--- config.mk ---
export PLATFORM = ihp-sg13g2
export DESIGN_NAME = axi_wr_sink
export DESIGN_NICKNAME = d
export VERILOG_FILES = /design/src/rtl/axi_wr_sink_pkg.sv /design/src/rtl/axi_wr_sink_fifo.sv /design/src/rtl/axi_wr_sink.sv
export SDC_FILE = /design/constraint.sdc
export NUM_CORES = 1
export LEC_CHECK = 0
export ABC_AREA = 1
export BUFFER_PORTS_ARGS = -buffer_cell sg13g2_buf_1
export CAP_MARGIN = 20
export CORE_ASPECT_RATIO = 1.1
export CORE_MARGIN = 20
export CORE_UTILIZATION = 60
export DETAILED_ROUTE_END_ITERATION = 10
export PLACE_DENSITY = 0.88
export SLEW_MARGIN = 20
export SYNTH_ARGS = -nofsm -noshare
export SYNTH_HDL_FRONTEND = slang
export SYNTH_SLANG_ARGS = --single-unit
--- constraint.sdc ---
create_clock -name clk -period 4 [get_ports clk]
set_clock_uncertainty 0.05 [all_clocks]
set_input_delay 0.8 -clock clk [delete_from_list [all_inputs] [get_ports clk]]
set_output_delay 0.8 -clock clk [all_outputs]
set_load 0.01 [all_outputs]
--- src/rtl/axi_wr_sink_pkg.sv ---
// Shared types, constants and helpers for the AXI3 write-channel sink.
package axi_wr_sink_pkg;

    localparam logic [1:0] RESP_OKAY   = 2'b00;
    localparam logic [1:0] RESP_SLVERR = 2'b10;

    localparam logic [1:0] BURST_FIXED = 2'b00;
    localparam logic [1:0] BURST_INCR  = 2'b01;
    localparam logic [1:0] BURST_WRAP  = 2'b10;

    // Queue entries carry IDs at this width; the top's ID_W must not exceed it.
    localparam int ID_MAX_W = 16;

    typedef struct packed {
        logic [31:0]         addr;
        logic [ID_MAX_W-1:0] id;
        logic [3:0]          len;
        logic [2:0]          size;
        logic [1:0]          burst;
        logic                err;
    } aw_entry_t;

    typedef struct packed {
        logic [ID_MAX_W-1:0] id;
        logic [1:0]          resp;
    } b_entry_t;

    function automatic logic [7:0] byte_parity(input logic [63:0] d);
        logic [7:0] p;
        for (int i = 0; i < 8; i++) begin
            p[i] = ^d[8*i +: 8];
        end
        return p;
    endfunction

    function automatic logic [31:0] next_beat_addr(input logic [31:0] addr, input logic [3:0] len,
                                                   input logic [2:0] size, input logic [1:0] burst,
                                                   input logic [3:0] k);
        logic [31:0] step, lane, span, res;
        step = {28'd0, k} << size;
        lane = (32'd1 << size) - 32'd1;
        span = (({28'd0, len} + 32'd1) << size) - 32'd1;
        case (burst)
            BURST_FIXED: res = addr;
            BURST_WRAP:  res = (addr & ~span) | ((addr + step) & span);
            BURST_INCR:  res = (k == 4'd0) ? addr : (addr & ~lane) + step;
            default:     res = addr;
        endcase
        return res;
    endfunction

endpackage

--- src/rtl/axi_wr_sink_fifo.sv ---
// Synchronous FIFO with registered occupancy; pushes when full and pops when empty are dropped.
module sync_fifo #(
    parameter int WIDTH = 8,
    parameter int DEPTH = 4
) (
    input  logic                     clk,
    input  logic                     rstb,
    input  logic                     push_i,
    input  logic                     pop_i,
    input  logic [WIDTH-1:0]         data_i,
    output logic [WIDTH-1:0]         data_o,
    output logic                     full_o,
    output logic                     empty_o,
    output logic [$clog2(DEPTH):0]   count_o
);

    localparam int PW = $clog2(DEPTH);
    localparam logic [PW:0] FULL_CNT = DEPTH[PW:0];

    logic [WIDTH-1:0] mem_q [DEPTH];
    logic [PW-1:0]    wr_ptr_q, rd_ptr_q;
    logic [PW:0]      count_q;
    logic             do_push, do_pop;

    assign do_push = push_i && !full_o;
    assign do_pop  = pop_i && !empty_o;

    always_ff @(posedge clk) begin
        if (do_push) begin
            mem_q[wr_ptr_q] <= data_i;
        end
    end

    always_ff @(posedge clk) begin
        if (!rstb) begin
            wr_ptr_q <= '0;
            rd_ptr_q <= '0;
            count_q  <= '0;
        end else begin
            if (do_push) wr_ptr_q <= wr_ptr_q + 1'b1;
            if (do_pop)  rd_ptr_q <= rd_ptr_q + 1'b1;
            if (do_push && !do_pop) begin
                count_q <= count_q + 1'b1;
            end else if (do_pop && !do_push) begin
                count_q <= count_q - 1'b1;
            end
        end
    end

    assign data_o  = mem_q[rd_ptr_q];
    assign full_o  = (count_q == FULL_CNT);
    assign empty_o = (count_q == '0);
    assign count_o = count_q;

endmodule

--- src/rtl/axi_wr_sink.sv ---
// AXI3 write-channel sink: checks address parity, data byte-parity and burst legality,
// commits each beat and returns one B response per burst.
module axi_wr_sink #(
    parameter int ID_W     = 9,
    parameter int AW_DEPTH = 4,
    parameter int B_DEPTH  = 4
) (
    input  logic            clk,
    input  logic            rstb,
    input  logic [31:0]     awaddr,
    input  logic [3:0]      awaddr_parity,
    input  logic [1:0]      awburst,
    input  logic [ID_W-1:0] awid,
    input  logic [3:0]      awlen,
    input  logic [2:0]      awsize,
    input  logic            awvalid,
    output logic            awready,
    input  logic [63:0]     wdata,
    input  logic [7:0]      wdata_ecc,
    input  logic [ID_W-1:0] wid,
    input  logic [7:0]      wstrb,
    input  logic            wlast,
    input  logic            wvalid,
    output logic            wready,
    output logic [ID_W-1:0] bid,
    output logic [1:0]      bresp,
    output logic            bvalid,
    input  logic            bready,
    output logic            wr_en,
    output logic [31:0]     wr_addr,
    output logic [63:0]     wr_data,
    output logic [7:0]      wr_strb,
    output logic [15:0]     err_cnt
);
    import axi_wr_sink_pkg::*;

    localparam int AW_CW = $clog2(AW_DEPTH) + 1;
    localparam int B_CW  = $clog2(B_DEPTH) + 1;
    localparam logic [AW_CW-1:0] AW_FULL = AW_DEPTH[AW_CW-1:0];

    aw_entry_t        aw_in, aw_head;
    b_entry_t         b_in, b_head;
    logic             aw_push, aw_pop, aw_full, aw_empty;
    logic [AW_CW-1:0] aw_count, aw_count_nxt;
    logic             b_push, b_pop, b_full, b_empty;
    logic [B_CW-1:0]  b_count;

    logic             awready_q, awready_d;
    logic [3:0]       k_q, k_d;
    logic             berr_q, berr_d;
    logic [15:0]      err_cnt_q, err_cnt_d;
    logic             wr_en_q;
    logic [31:0]      wr_addr_q;
    logic [63:0]      wr_data_q;
    logic [7:0]       wr_strb_q;

    logic [7:0]       awpar, wpar;
    logic             w_fire, beat_err, last_by_len, burst_end, len_err;
    logic [1:0]       resp;
    logic             unused_bits;

    always_comb begin
        awpar        = byte_parity({32'd0, awaddr});
        aw_in        = '0;
        aw_in.addr   = awaddr;
        aw_in.id     = ID_MAX_W'(awid);
        aw_in.len    = awlen;
        aw_in.size   = awsize;
        aw_in.burst  = awburst;
        aw_in.err    = (awaddr_parity != awpar[3:0]) || (awburst == 2'b11) || (awsize > 3'd3)
                    || ((awburst == BURST_WRAP)
                        && (((awaddr & ((32'd1 << awsize) - 32'd1)) != 32'd0)
                            || !(awlen inside {4'd1, 4'd3, 4'd7, 4'd15})));
    end

    assign aw_push = awvalid && awready_q && !aw_full;

    sync_fifo #(.WIDTH($bits(aw_entry_t)), .DEPTH(AW_DEPTH)) u_aw_q (
        .clk(clk), .rstb(rstb), .push_i(aw_push), .pop_i(aw_pop), .data_i(aw_in),
        .data_o(aw_head), .full_o(aw_full), .empty_o(aw_empty), .count_o(aw_count)
    );

    assign wready = !aw_empty && !b_full;

    // A burst closes on whichever comes first: wlast or the beat count reaching len.
    always_comb begin
        wpar        = byte_parity(wdata);
        w_fire      = wvalid && wready;
        beat_err    = (ID_MAX_W'(wid) != aw_head.id) || (wdata_ecc != wpar);
        last_by_len = (k_q == aw_head.len);
        burst_end   = w_fire && (wlast || last_by_len);
        len_err     = (wlast != last_by_len);
        resp        = (aw_head.err || beat_err || berr_q || len_err) ? RESP_SLVERR : RESP_OKAY;

        k_d    = k_q;
        berr_d = berr_q;
        if (burst_end) begin
            k_d    = '0;
            berr_d = 1'b0;
        end else if (w_fire) begin
            k_d    = k_q + 4'd1;
            berr_d = berr_q || beat_err;
        end

        err_cnt_d = err_cnt_q;
        if (burst_end && (resp == RESP_SLVERR) && (err_cnt_q != 16'hFFFF)) begin
            err_cnt_d = err_cnt_q + 16'd1;
        end

        aw_count_nxt = aw_count + AW_CW'(aw_push) - AW_CW'(aw_pop);
        awready_d    = (aw_count_nxt != AW_FULL);
    end

    assign aw_pop    = burst_end;
    assign b_push    = burst_end;
    assign b_in.id   = aw_head.id;
    assign b_in.resp = resp;

    sync_fifo #(.WIDTH($bits(b_entry_t)), .DEPTH(B_DEPTH)) u_b_q (
        .clk(clk), .rstb(rstb), .push_i(b_push), .pop_i(b_pop), .data_i(b_in),
        .data_o(b_head), .full_o(b_full), .empty_o(b_empty), .count_o(b_count)
    );

    assign bvalid = !b_empty;
    assign b_pop  = bvalid && bready;
    assign bid    = bvalid ? b_head.id[ID_W-1:0] : '0;
    assign bresp  = bvalid ? b_head.resp : RESP_OKAY;

    always_ff @(posedge clk) begin
        if (!rstb) begin
            awready_q <= 1'b0;
            k_q       <= '0;
            berr_q    <= 1'b0;
            err_cnt_q <= '0;
            wr_en_q   <= 1'b0;
            wr_addr_q <= '0;
            wr_data_q <= '0;
            wr_strb_q <= '0;
        end else begin
            awready_q <= awready_d;
            k_q       <= k_d;
            berr_q    <= berr_d;
            err_cnt_q <= err_cnt_d;
            wr_en_q   <= w_fire && !aw_head.err && !beat_err;
            if (w_fire) begin
                wr_addr_q <= next_beat_addr(aw_head.addr, aw_head.len, aw_head.size,
                                            aw_head.burst, k_q);
                wr_data_q <= wdata;
                wr_strb_q <= wstrb;
            end
        end
    end

    assign awready = awready_q;
    assign wr_en   = wr_en_q;
    assign wr_addr = wr_addr_q;
    assign wr_data = wr_data_q;
    assign wr_strb = wr_strb_q;
    assign err_cnt = err_cnt_q;

    assign unused_bits = ^{b_count, b_head.id, awpar[7:4]};

endmodule

# Word-level counts from Yosys, hierarchy flattened

Memories as Yosys holds them, arrays and structs flattened. A register that Yosys moved wholly into a read port is not among the register bits.
Cells that the tools add are included.

Output and inout port bits: 135
Input port bits: 149
Memories kept: 2
Memory bits (read-only): 0
Memory bits (writable): 276
Bits in latches: 0
Flip-flop bits (word level): 141
Logic and storage cells: 142

Equality and inequality tests: 18
Multipliers: 0
Div/mod/pow operators: 0
Add/sub/neg operators: 18
Order comparisons: 1
Reduce and logical (&&, ||, !) cells: 60
Bitwise gates (word level): 8
Shift-type cells: 4
Mux-type cells: 17

Memories:

| name         | depth | width | read ports | clocked after memory_dff | write ports | RTL line               | RTL |
|---|---|---|---|---|---|---|---|
| u_aw_q.mem_q | 4     | 51    | 1          | 1                        | 1           | axi_wr_sink_fifo.sv:20 | `logic [WIDTH-1:0] mem_q [DEPTH];` |
| u_b_q.mem_q  | 4     | 18    | 1          | 1                        | 1           | axi_wr_sink_fifo.sv:20 |  |

Operators with widths:

| kind                  | count |
|---|---|
| $and 32x32->32        | 4 |
| $reduce_xor 8->1      | 12 |
| $sub 32x1->32 const B | 3 |
| $add 32x32->32        | 2 |
| $not 32->32           | 2 |
| $pmux 32 s2           | 1 |
| $shl 1x3->32 const A  | 2 |
| $mux 32               | 1 |
| $or 32x32->32         | 1 |
| $reduce_bool 32->1    | 1 |
| $shl 4x3->32          | 1 |
| $shl 5x3->32          | 1 |
| $logic_and 1x1->1     | 19 |
| $add 16x1->16 const B | 1 |
| $ne 16x16->1 const B  | 1 |
| $ne 9x16->1           | 1 |
| $mux 2                | 6 |
| $mux 3                | 4 |
| $logic_not 1->1       | 11 |
| $logic_or 1x1->1      | 10 |
| $mux 9                | 1 |
| $add 2x1->2 const B   | 4 |
| $eq 2x2->1 const B    | 4 |
| $ne 8x8->1            | 1 |
| other kinds (24)      | 32 |

# Longest topological paths before layout

Gate-level depths: netlist of the first run.

Depth after elaboration: 10
Gate-level depth with buffers: 32
Depth with buffers taken out: 28

# Modules after synthesis

Synthesis of the first run repeated with hierarchy kept, for this count alone.

Cells, all modules: 2716
Area total of the unflattened synthesis: 42080.2 um2

By module, submodules not included:

| module             | seq. area each (um2) | area an instance (um2) | cells each | instances |
|---|---|---|---|---|
| sync_fifo (u_aw_q) | 11806.3              | 19952.6                | 1196       | 1 |
| axi_wr_sink        | 6221.6               | 15135.6                | 1108       | 1 |
| sync_fifo (u_b_q)  | 3968.1               | 6992.0                 | 412        | 1 |

# Least setup slack after synthesis of the first run

OpenSTA, ideal clock, no wires.

Kind: in2reg
Start: input port wdata[29]
End: register err_cnt_q[10] (netlist: err_cnt[10])
Data arrival time: 2246 ps
Stages: 18
Path slack: 1578 ps
Setup time: 126 ps
Cells stage by stage: xnor2_1 xnor2_1 xnor2_1 xnor2_1 nand3_1 nor4_1 nand4_1 or4_1 buf_2 nand2_1 inv_1 nand2_1 inv_1 nand2_1 nor2b_1 and3_1 nor2_1 nor3_1

Word-level cells in the longest chain between the ends: 10

Ends and longest elaborated chain:

| element                        | RTL line              | RTL |
|---|---|---|
| start, declared                | axi_wr_sink.sv:18     | `input logic [63:0] wdata,` |
| $reduce_xor 8->1               | axi_wr_sink_pkg.sv:31 | `p[i] = ^d[8*i +: 8];` |
| $ne 8x8->1                     | axi_wr_sink.sv:89     | `beat_err = (ID_MAX_W'(wid) != aw_head.id) \|\| (wdata_ecc != wpar);` |
| $logic_or 1x1->1               | axi_wr_sink.sv:89     |  |
| $logic_or 1x1->1 (3 in a row)  | axi_wr_sink.sv:93     | `resp = (aw_head.err \|\| beat_err \|\| berr_q \|\| len_err) ? RESP_SLVERR : RESP_OKAY;` |
| $mux 2                         | axi_wr_sink.sv:93     |  |
| $eq 2x2->1                     | axi_wr_sink.sv:106    | `if (burst_end && (resp == RESP_SLVERR) && (err_cnt_q != 16'hFFFF)) begin` |
| $logic_and 1x1->1 (2 in a row) | axi_wr_sink.sv:106    |  |
| end signal, assigned           | axi_wr_sink.sv:143    | `err_cnt_q <= err_cnt_d;` |
| end, declared                  | axi_wr_sink.sv:51     | `logic [15:0] err_cnt_q, err_cnt_d;` |

No other way between the ends.
A chain may end at the register's enable or synchronous reset.

==> results of run 1 <==
[worst reg2reg max path, stage by stage (launching register included)]
cell	delay [ns]
dfrbpq_1	0.30
inv_8	0.06
buf_1	0.15
nand2_1	0.06
nand3_1	0.18
nand2_2	0.15
buf_1	0.21
nand2_2	0.08
nand2_2	0.08
nand3_1	0.13
nand2_2	0.09
nand2_2	0.08
a21oi_2	0.14
nand2_2	0.08
nand3_1	0.07
nand3_1	0.11
nand2_2	0.06
nand2_2	0.05
nand2_2	0.04
nand2_2	0.07
nand2_2	0.06
nand4_1	0.30
nor3_2	0.26
nand2_2	0.13
nand2_2	0.06
nand2_2	0.07
o21ai_1	0.12
nor2_2	0.05
[kinds of logic (layout without fill, tap and decap cells)]
logic type | after synthesis | after routing | share of synthesized area (%)
compound gates | 732 | 732 | 18.16
buf+inv | 485 | 857 | 8.949
other cells | 2 | 390 | 0.03908
mux | 19 | 19 | 0.9281
simple gates | 724 | 724 | 15.53
flops | 389 | 389 | 51.31
xor+xnor | 130 | 130 | 5.080
[metrics by stage]
stage	instances	utilization [%]	setup WS, ns
6_report	3241	73.48	0.5850
3_5_place_dp	3175	68.92	0.6797
4_1_cts	3241	73.48	0.6446
2_1_floorplan	2869	-	1.578
3_3_place_gp	3175	68.92	0.8749
5_1_grt	3241	73.48	0.3423
[synthesized netlist by cell type, types with 2 or more instances]
cell type    n  area share [%]
nor2_2       9            0.26
nand3b_1     5            0.17
o21ai_1    334             8.2
and3_1       3            0.10
a221oi_1     7            0.27
nor2b_1     22            0.54
buf_2       13            0.32
buf_8       10            0.64
nand2_1    285             5.6
inv_4        3           0.088
nand4_1      7            0.21
nand2b_1    23            0.56
nor2_1     232             4.5
inv_1      298             4.4
nor3_2       2           0.088
buf_1      142             2.8
and2_1       9            0.22
nand3_1     47             1.1
nor4_1       6            0.18
nor3_1      44             1.1
mux2_1      19            0.93
dfrbpq_1   389              51
a21oi_1    362             8.8
nand2_2     26            0.76
inv_2        4           0.078
a22oi_1     22            0.64
a21oi_2      2           0.078
xnor2_1     98             3.8
or2_1        2           0.049
inv_8        2           0.098
buf_4       12            0.47
a21o_1       5            0.17
xor2_1      32             1.3
[cells in the final DEF, fill, tap and decap left out, types with 3 or more instances in the layout]
| cell type | instances |
|---|---|
| buf_1 | 479 |
| dfrbpq_1 | 389 |
| tiehi | 389 |
| a21oi_1 | 362 |
| o21ai_1 | 334 |
| inv_1 | 298 |
| nand2_1 | 285 |
| nor2_1 | 232 |
| xnor2_1 | 98 |
| buf_16 | 56 |
| nand3_1 | 47 |
| nor3_1 | 44 |
| xor2_1 | 32 |
| nand2_2 | 26 |
| nand2b_1 | 23 |
| a22oi_1 | 22 |
| nor2b_1 | 22 |
| mux2_1 | 19 |
| buf_8 | 13 |
| nor2_2 | 9 |
| and2_1 | 9 |
| nand4_1 | 7 |
| a221oi_1 | 7 |
| nor4_1 | 6 |
| nand3b_1 | 5 |
| a21o_1 | 5 |
| inv_2 | 4 |
| inv_4 | 3 |
| and3_1 | 3 |
[power by group through the flow]
stage / clock network, mW / logic, mW / registers (mW)
floorplan: 0 / 3.07 / 7.39
global placement: 0 / 4.16 / 7.42
detailed placement: 0 / 4.35 / 7.47
CTS: 3.35 / 4.42 / 7.44
global route: 3.47 / 4.94 / 7.52
finish: 3.34 / 4.50 / 7.45
[metal layers]
metal	part of all wire (%)	track usage, %	wire (um)
Metal4	5.4	0.6433	4562
Metal3	43	18.98	35920
Metal5	0.075	0	63
Metal2	52	32.97	43370
[sequential cells by signal, indices dropped and copies added, names as in the netlist, named ones only]
register	count
u_aw_q.count_o	3
awready	1
k_q	4
wr_addr	32
u_aw_q.rd_ptr_q	2
wr_en	1
berr_q	1
u_aw_q.mem_q	204
u_b_q.wr_ptr_q	2
u_b_q.mem_q	40
wr_data	64
u_b_q.rd_ptr_q	2
wr_strb	8
err_cnt	16
u_b_q.count_o	3
u_aw_q.wr_ptr_q	2
[final cells by class]
type                    count  area, sq um  area share (%)
inverters                 307         1720           3.848
repair buffers            484         3565           7.976
clock buffers              66         2776           6.211
tie cells                 390         2830           6.332
flip-flops and latches    389        19060           42.63
multi-input cells        1605        14750           33.00
[how the worst min path moves through the flow]
stage                     slack [ns]                      from                       end
after global placement          0.22  wr_data[32]$_SDFFE_PN0P_  wr_data[32]$_SDFFE_PN0P_
after detailed placement        0.23  wr_data[29]$_SDFFE_PN0P_  wr_data[29]$_SDFFE_PN0P_
after global routing            0.25  wr_data[49]$_SDFFE_PN0P_  wr_data[49]$_SDFFE_PN0P_
after CTS                       0.24  wr_data[35]$_SDFFE_PN0P_  wr_data[35]$_SDFFE_PN0P_
after floorplan                 0.21       berr_q$_SDFFE_PP0P_       berr_q$_SDFFE_PP0P_
final                           0.23  wr_data[35]$_SDFFE_PN0P_  wr_data[35]$_SDFFE_PN0P_
==> flow_metrics.env, run 1 <==
export IMPL_ctsHoldBuffers=0
export IMPL_setup_tns_ns=0
export IMPL_crit_path_end="wr_addr[31]$_SDFFE_PN0P_"
export IMPL_avgSynthCellArea_sq_um=14.97
export IMPL_synth_area_sq_mm=0.03714
export IMPL_worstMarginPinSlew_ns=1.014
export IMPL_postRouteAntennaNets=0
export IMPL_p_sw_share_pct=29.68
export IMPL_cts_path_max_buffers=3
export IMPL_critPathBufInv=3
export IMPL_area_growth_pct=20.33
export IMPL_clkSinkCount=389
export IMPL_intPower_mw=10.75
export IMPL_die_y_um=301.0
export IMPL_ff2ff_path_depth=27
export IMPL_clock_fmax_ghz=0.2928
export IMPL_drive_gt1_share_pct=3.703
export IMPL_combPwrFrac_pct=29.5
export IMPL_worstSetupPathType="reg -> reg"
export IMPL_required_ns=4.16
export IMPL_portBuffers=282
export IMPL_drv_fanout=0
export IMPL_rsz0062_at_grt="no"
export IMPL_htree_levels=3
export IMPL_grt_max_degree=9
export IMPL_p_switching_mw=4.537
export IMPL_grt_pass1_wl_um=126100
export IMPL_final_hold_violation_count=0
export IMPL_setup_viol_count_final=0
export IMPL_cpPeakStageDelay_ns=0.30
export IMPL_tap_cells=0
export IMPL_cellPowerDensity_mw_per_mm2=342.0
export IMPL_clockRootBuffer="buf_8"
export IMPL_synth_cells=2481
export IMPL_final_net_count=3384
export IMPL_final_area_sq_mm=0.04470
export IMPL_critPathTopFamily="simple AND/OR/NAND/NOR gates"
export IMPL_drc=0
export IMPL_status="finished clean"
export IMPL_cp_max_fo=8
export IMPL_placed_area_sq_mm=0.04192
export IMPL_ys_seq_area_share_pct=51.31
export IMPL_worst_path_most_repeated_cell="nand2_2"
export IMPL_start_kind="register"
export IMPL_cts_tree="built"
export IMPL_cts_made_buffers=58
export IMPL_r2r_slack_ns=0.59
export IMPL_ir_drop_mv=12.16
export IMPL_io_pins=284
export IMPL_gr_total_overflow=0
export IMPL_dp_hpwl_um=66290
export IMPL_num_fill_cells=2622
export IMPL_grt_total_usage_pct=12.75
export IMPL_slowest_stage="dfrbpq_1"
export IMPL_hold_ws_ns=0.2343
export IMPL_p_leak_nw=1299
export IMPL_synth_flop_cell="dfrbpq_1"
export IMPL_finalCriticalPeriod_ns=3.415
export IMPL_post_drt_wl_per_cell_um=25.89
export IMPL_holdPathStages=2
export IMPL_seqPwrFrac_pct=48.7
export IMPL_initialDrtViolationCount=1141
export IMPL_cp_arrival_ns=3.58
export IMPL_slew_viol_final=0
export IMPL_grt_pass1_vias=18180
export IMPL_rows=68
export IMPL_vias_per_cell=5.869
export IMPL_clk_latency_ns=0.34
export IMPL_yosys_warnings=1
export IMPL_cts_setup_buffers=0
export IMPL_power_frac_clock_pct=21.8
export IMPL_wirelength_um=83920
export IMPL_cp_num_cells=27
export IMPL_ys_ff_latch=389
export IMPL_period_share_pct=85.37
export IMPL_antenna_found_initial=0
export IMPL_vias=19020
export IMPL_maxCapViolations=0
export IMPL_clk_pin_slew_ns=0.03
export IMPL_maxSlewHeadroom_pct=59.57
export IMPL_hold_class="reg -> reg"
export IMPL_synthDistinctLibCells=38
export IMPL_r2r_end="wr_addr[31]$_SDFFE_PN0P_"
export IMPL_total_power_mw=15.29
export IMPL_dieArea_sq_mm=0.08343
export IMPL_start_util_pct=61.07
export IMPL_antenna_cells=0
export IMPL_die_w_um=277.2
export IMPL_cp_end_kind="register"
export IMPL_drt_pass1_iterations=5
export IMPL_post_cts_resize_count=0
export IMPL_routabilityCongestion=0.5925
export IMPL_core_area_sq_mm=0.06083
No activity file was read; power rests on OpenSTA's default activity.
==> run 2, diff against run 1 <==
- CORE_UTILIZATION: 60 -> 58
- PLACE_DENSITY: 0.88 -> 0.85
- clock period: 4 -> 3.85 ns (I/O delays scaled with it)
==> run 2 against run 1 <==
Against the previous run:
- non-clock buffer count is 9 lower
- sequential cell count stayed put
- core utilization is 2.5 points lower
- sequential share of layout area is 0.081 points higher
- total power is 3.2% higher
- die area is 3.0% higher
- clock power is 4% higher
- worst setup slack worse by 0.18 ns
- critical endpoint is now wr_addr[9]$_SDFFE_PN0P_
- final cell count is 0.28% lower
==> flow_metrics.env, run 2 (synthesis results as in run 1) <==
export IMPL_regArea_sq_mm=0.01906
export IMPL_clock_fmax_ghz=0.2903
export IMPL_maxSlewHeadroom_pct=62.01
export IMPL_wl_metal3_um=34280
export IMPL_power_frac_clock_pct=22.0
export IMPL_maxCapViolations=0
export IMPL_clkSinkCount=389
export IMPL_dieArea_sq_mm=0.08591
export IMPL_cp_max_fo=8
export IMPL_rows=69
export IMPL_grt_max_degree=9
export IMPL_io_pins=284
export IMPL_seqPwrFrac_pct=48.9
export IMPL_start_util_pct=59.10
export IMPL_cts_path_max_buffers=3
export IMPL_grt_pass1_vias=18180
export IMPL_num_fill_cells=2861
export IMPL_worstSetupPathType="reg -> reg"
export IMPL_clockRootBuffer="buf_8"
export IMPL_worstMarginPinSlew_ns=0.9526
export IMPL_gr_total_overflow=0
export IMPL_post_drt_wl_per_cell_um=24.97
export IMPL_cpPeakStageDelay_ns=0.29
export IMPL_die_y_um=305.4
export IMPL_grt_pass1_wl_um=125400
export IMPL_hold_path_startpoint="wr_data[10]$_SDFFE_PN0P_"
export IMPL_min_to="wr_data[10]$_SDFFE_PN0P_"
export IMPL_cts_tree="built"
export IMPL_multiInputGateArea_sq_mm=0.01475
export IMPL_ir_drop_mv=13.79
export IMPL_wirelength_um=80700
export IMPL_holdPathStages=2
export IMPL_final_common_cell="buf_1"
export IMPL_p_sw_share_pct=29.22
export IMPL_drc=0
export IMPL_dp_hpwl_um=64780
export IMPL_wl_metal2_um=42480
export IMPL_largest_reg_flops=204
export IMPL_antenna_found_initial=0
export IMPL_grt_total_usage_pct=12.13
export IMPL_finalCriticalPeriod_ns=3.445
export IMPL_status="finished clean"
export IMPL_p_switching_mw=4.611
export IMPL_drive_gt1_share_pct=3.868
export IMPL_final_net_count=3375
export IMPL_critPathTopFamily="simple AND/OR/NAND/NOR gates"
export IMPL_cp_arrival_ns=3.61
export IMPL_hold_class="reg -> reg"
export IMPL_r2r_slack_ns=0.41
export IMPL_drv_fanout=0
export IMPL_period_share_pct=89.47
export IMPL_vias=18450
export IMPL_cp_end_kind="register"
export IMPL_combPwrFrac_pct=29.1
export IMPL_routabilityCongestion=0.6235
export IMPL_cellPowerDensity_mw_per_mm2=353.7
export IMPL_vias_per_cell=5.709
export IMPL_layout_common_cells="buf_1, dfrbpq_1, tiehi, a21oi_1, o21ai_1"
export IMPL_post_cts_resize_count=0
export IMPL_tap_cells=0
export IMPL_antenna_cells=0
export IMPL_initialDrtViolationCount=1203
export IMPL_die_w_um=281.3
export IMPL_p_leak_nw=1404
export IMPL_portBuffers=282
export IMPL_slowest_stage="dfrbpq_1"
export IMPL_intPower_mw=11.17
export IMPL_ff2ff_path_depth=25
export IMPL_fin_util_pct=70.99
export IMPL_slew_viol_final=0
export IMPL_ctsHoldBuffers=0
export IMPL_final_hold_violation_count=0
export IMPL_cts_made_buffers=58
export IMPL_critPathBufInv=8
export IMPL_core_area_sq_mm=0.06285
export IMPL_setup_viol_count_final=0
export IMPL_clk_latency_ns=0.34
export IMPL_clk_pin_slew_ns=0.03
export IMPL_start_kind="register"
export IMPL_largest_register="u_aw_q.mem_q"
export IMPL_required_ns=4.02
export IMPL_htree_levels=3
export IMPL_drt_pass1_iterations=5
export IMPL_postRouteAntennaNets=0
export IMPL_cts_setup_buffers=0
export IMPL_area_growth_pct=20.11
export IMPL_r2r_end="wr_addr[9]$_SDFFE_PN0P_"
export IMPL_setup_tns_ns=0
export IMPL_metal4_length_um=3940
export IMPL_rsz0062_at_grt="no"
[run 2: cell count changes in the layout (fill, tap and decap cells not counted)]
cell,previous run,this run
buf_1,479,465
buf_2,2,9
buf_8,13,11
[run 2: per-stage QoR]
step | worst slack, ns | instance area, sq um | power [mW] | instances | hold slack (ns)
2_1_floorplan | 1.458 | 39960 | 10.87 | 2869 | 0.2108
3_3_place_gp | 0.5131 | 41840 | 12.01 | 3166 | 0.2228
6_report | 0.4054 | 44610 | 15.78 | 3232 | 0.2348
5_1_grt | 0.08241 | 44610 | 16.55 | 3232 | 0.2471
3_5_place_dp | 0.4661 | 41840 | 12.26 | 3166 | 0.2276
4_1_cts | 0.4091 | 44610 | 15.76 | 3232 | 0.2357
[run 2: area by class of cell]
class                   count  area share [%]
inverters                 307           3.856
repair buffers            475           7.801
flip-flops and latches    389           42.72
clock buffers              66           6.223
tie cells                 390           6.345
multi-input cells        1605           33.06
[run 2: routing by layer]
| layer | share of wire (%) | GRT usage, % |
|---|---|---|
| Metal2 | 53 | 31.39 |
| Metal4 | 4.9 | 0.5084 |
| Metal3 | 42 | 18.17 |
| Metal5 | 0.0025 | 0 |
[run 2: how the worst max path moves through the flow]
stage               startpoint                       end  slack (ns)  cells past startpoint
global route          register   err_cnt[1]$_SDFFE_PN0P_        0.08                     18
floorplan            wdata[29]  err_cnt[10]$_SDFFE_PN0P_        1.46                     18
finish                register   wr_addr[9]$_SDFFE_PN0P_        0.41                     25
detailed placement    register   err_cnt[1]$_SDFFE_PN0P_        0.47                     19
CTS                   register   err_cnt[1]$_SDFFE_PN0P_        0.41                     18
global placement      register   err_cnt[1]$_SDFFE_PN0P_        0.51                     18
[run 2: worst min-delay path, cell delays in order, from the launching register on]
cell	delay, ns
dfrbpq_1	0.17
inv_1	0.03
a21oi_1	0.05
[run 2: power by group through the flow]
stage / clock [mW] / combinational, mW / sequential, mW
floorplan: 0 / 3.19 / 7.68
global placement: 0 / 4.30 / 7.71
detailed placement: 0 / 4.51 / 7.75
CTS: 3.48 / 4.56 / 7.72
global route: 3.62 / 5.12 / 7.80
finish: 3.47 / 4.60 / 7.72
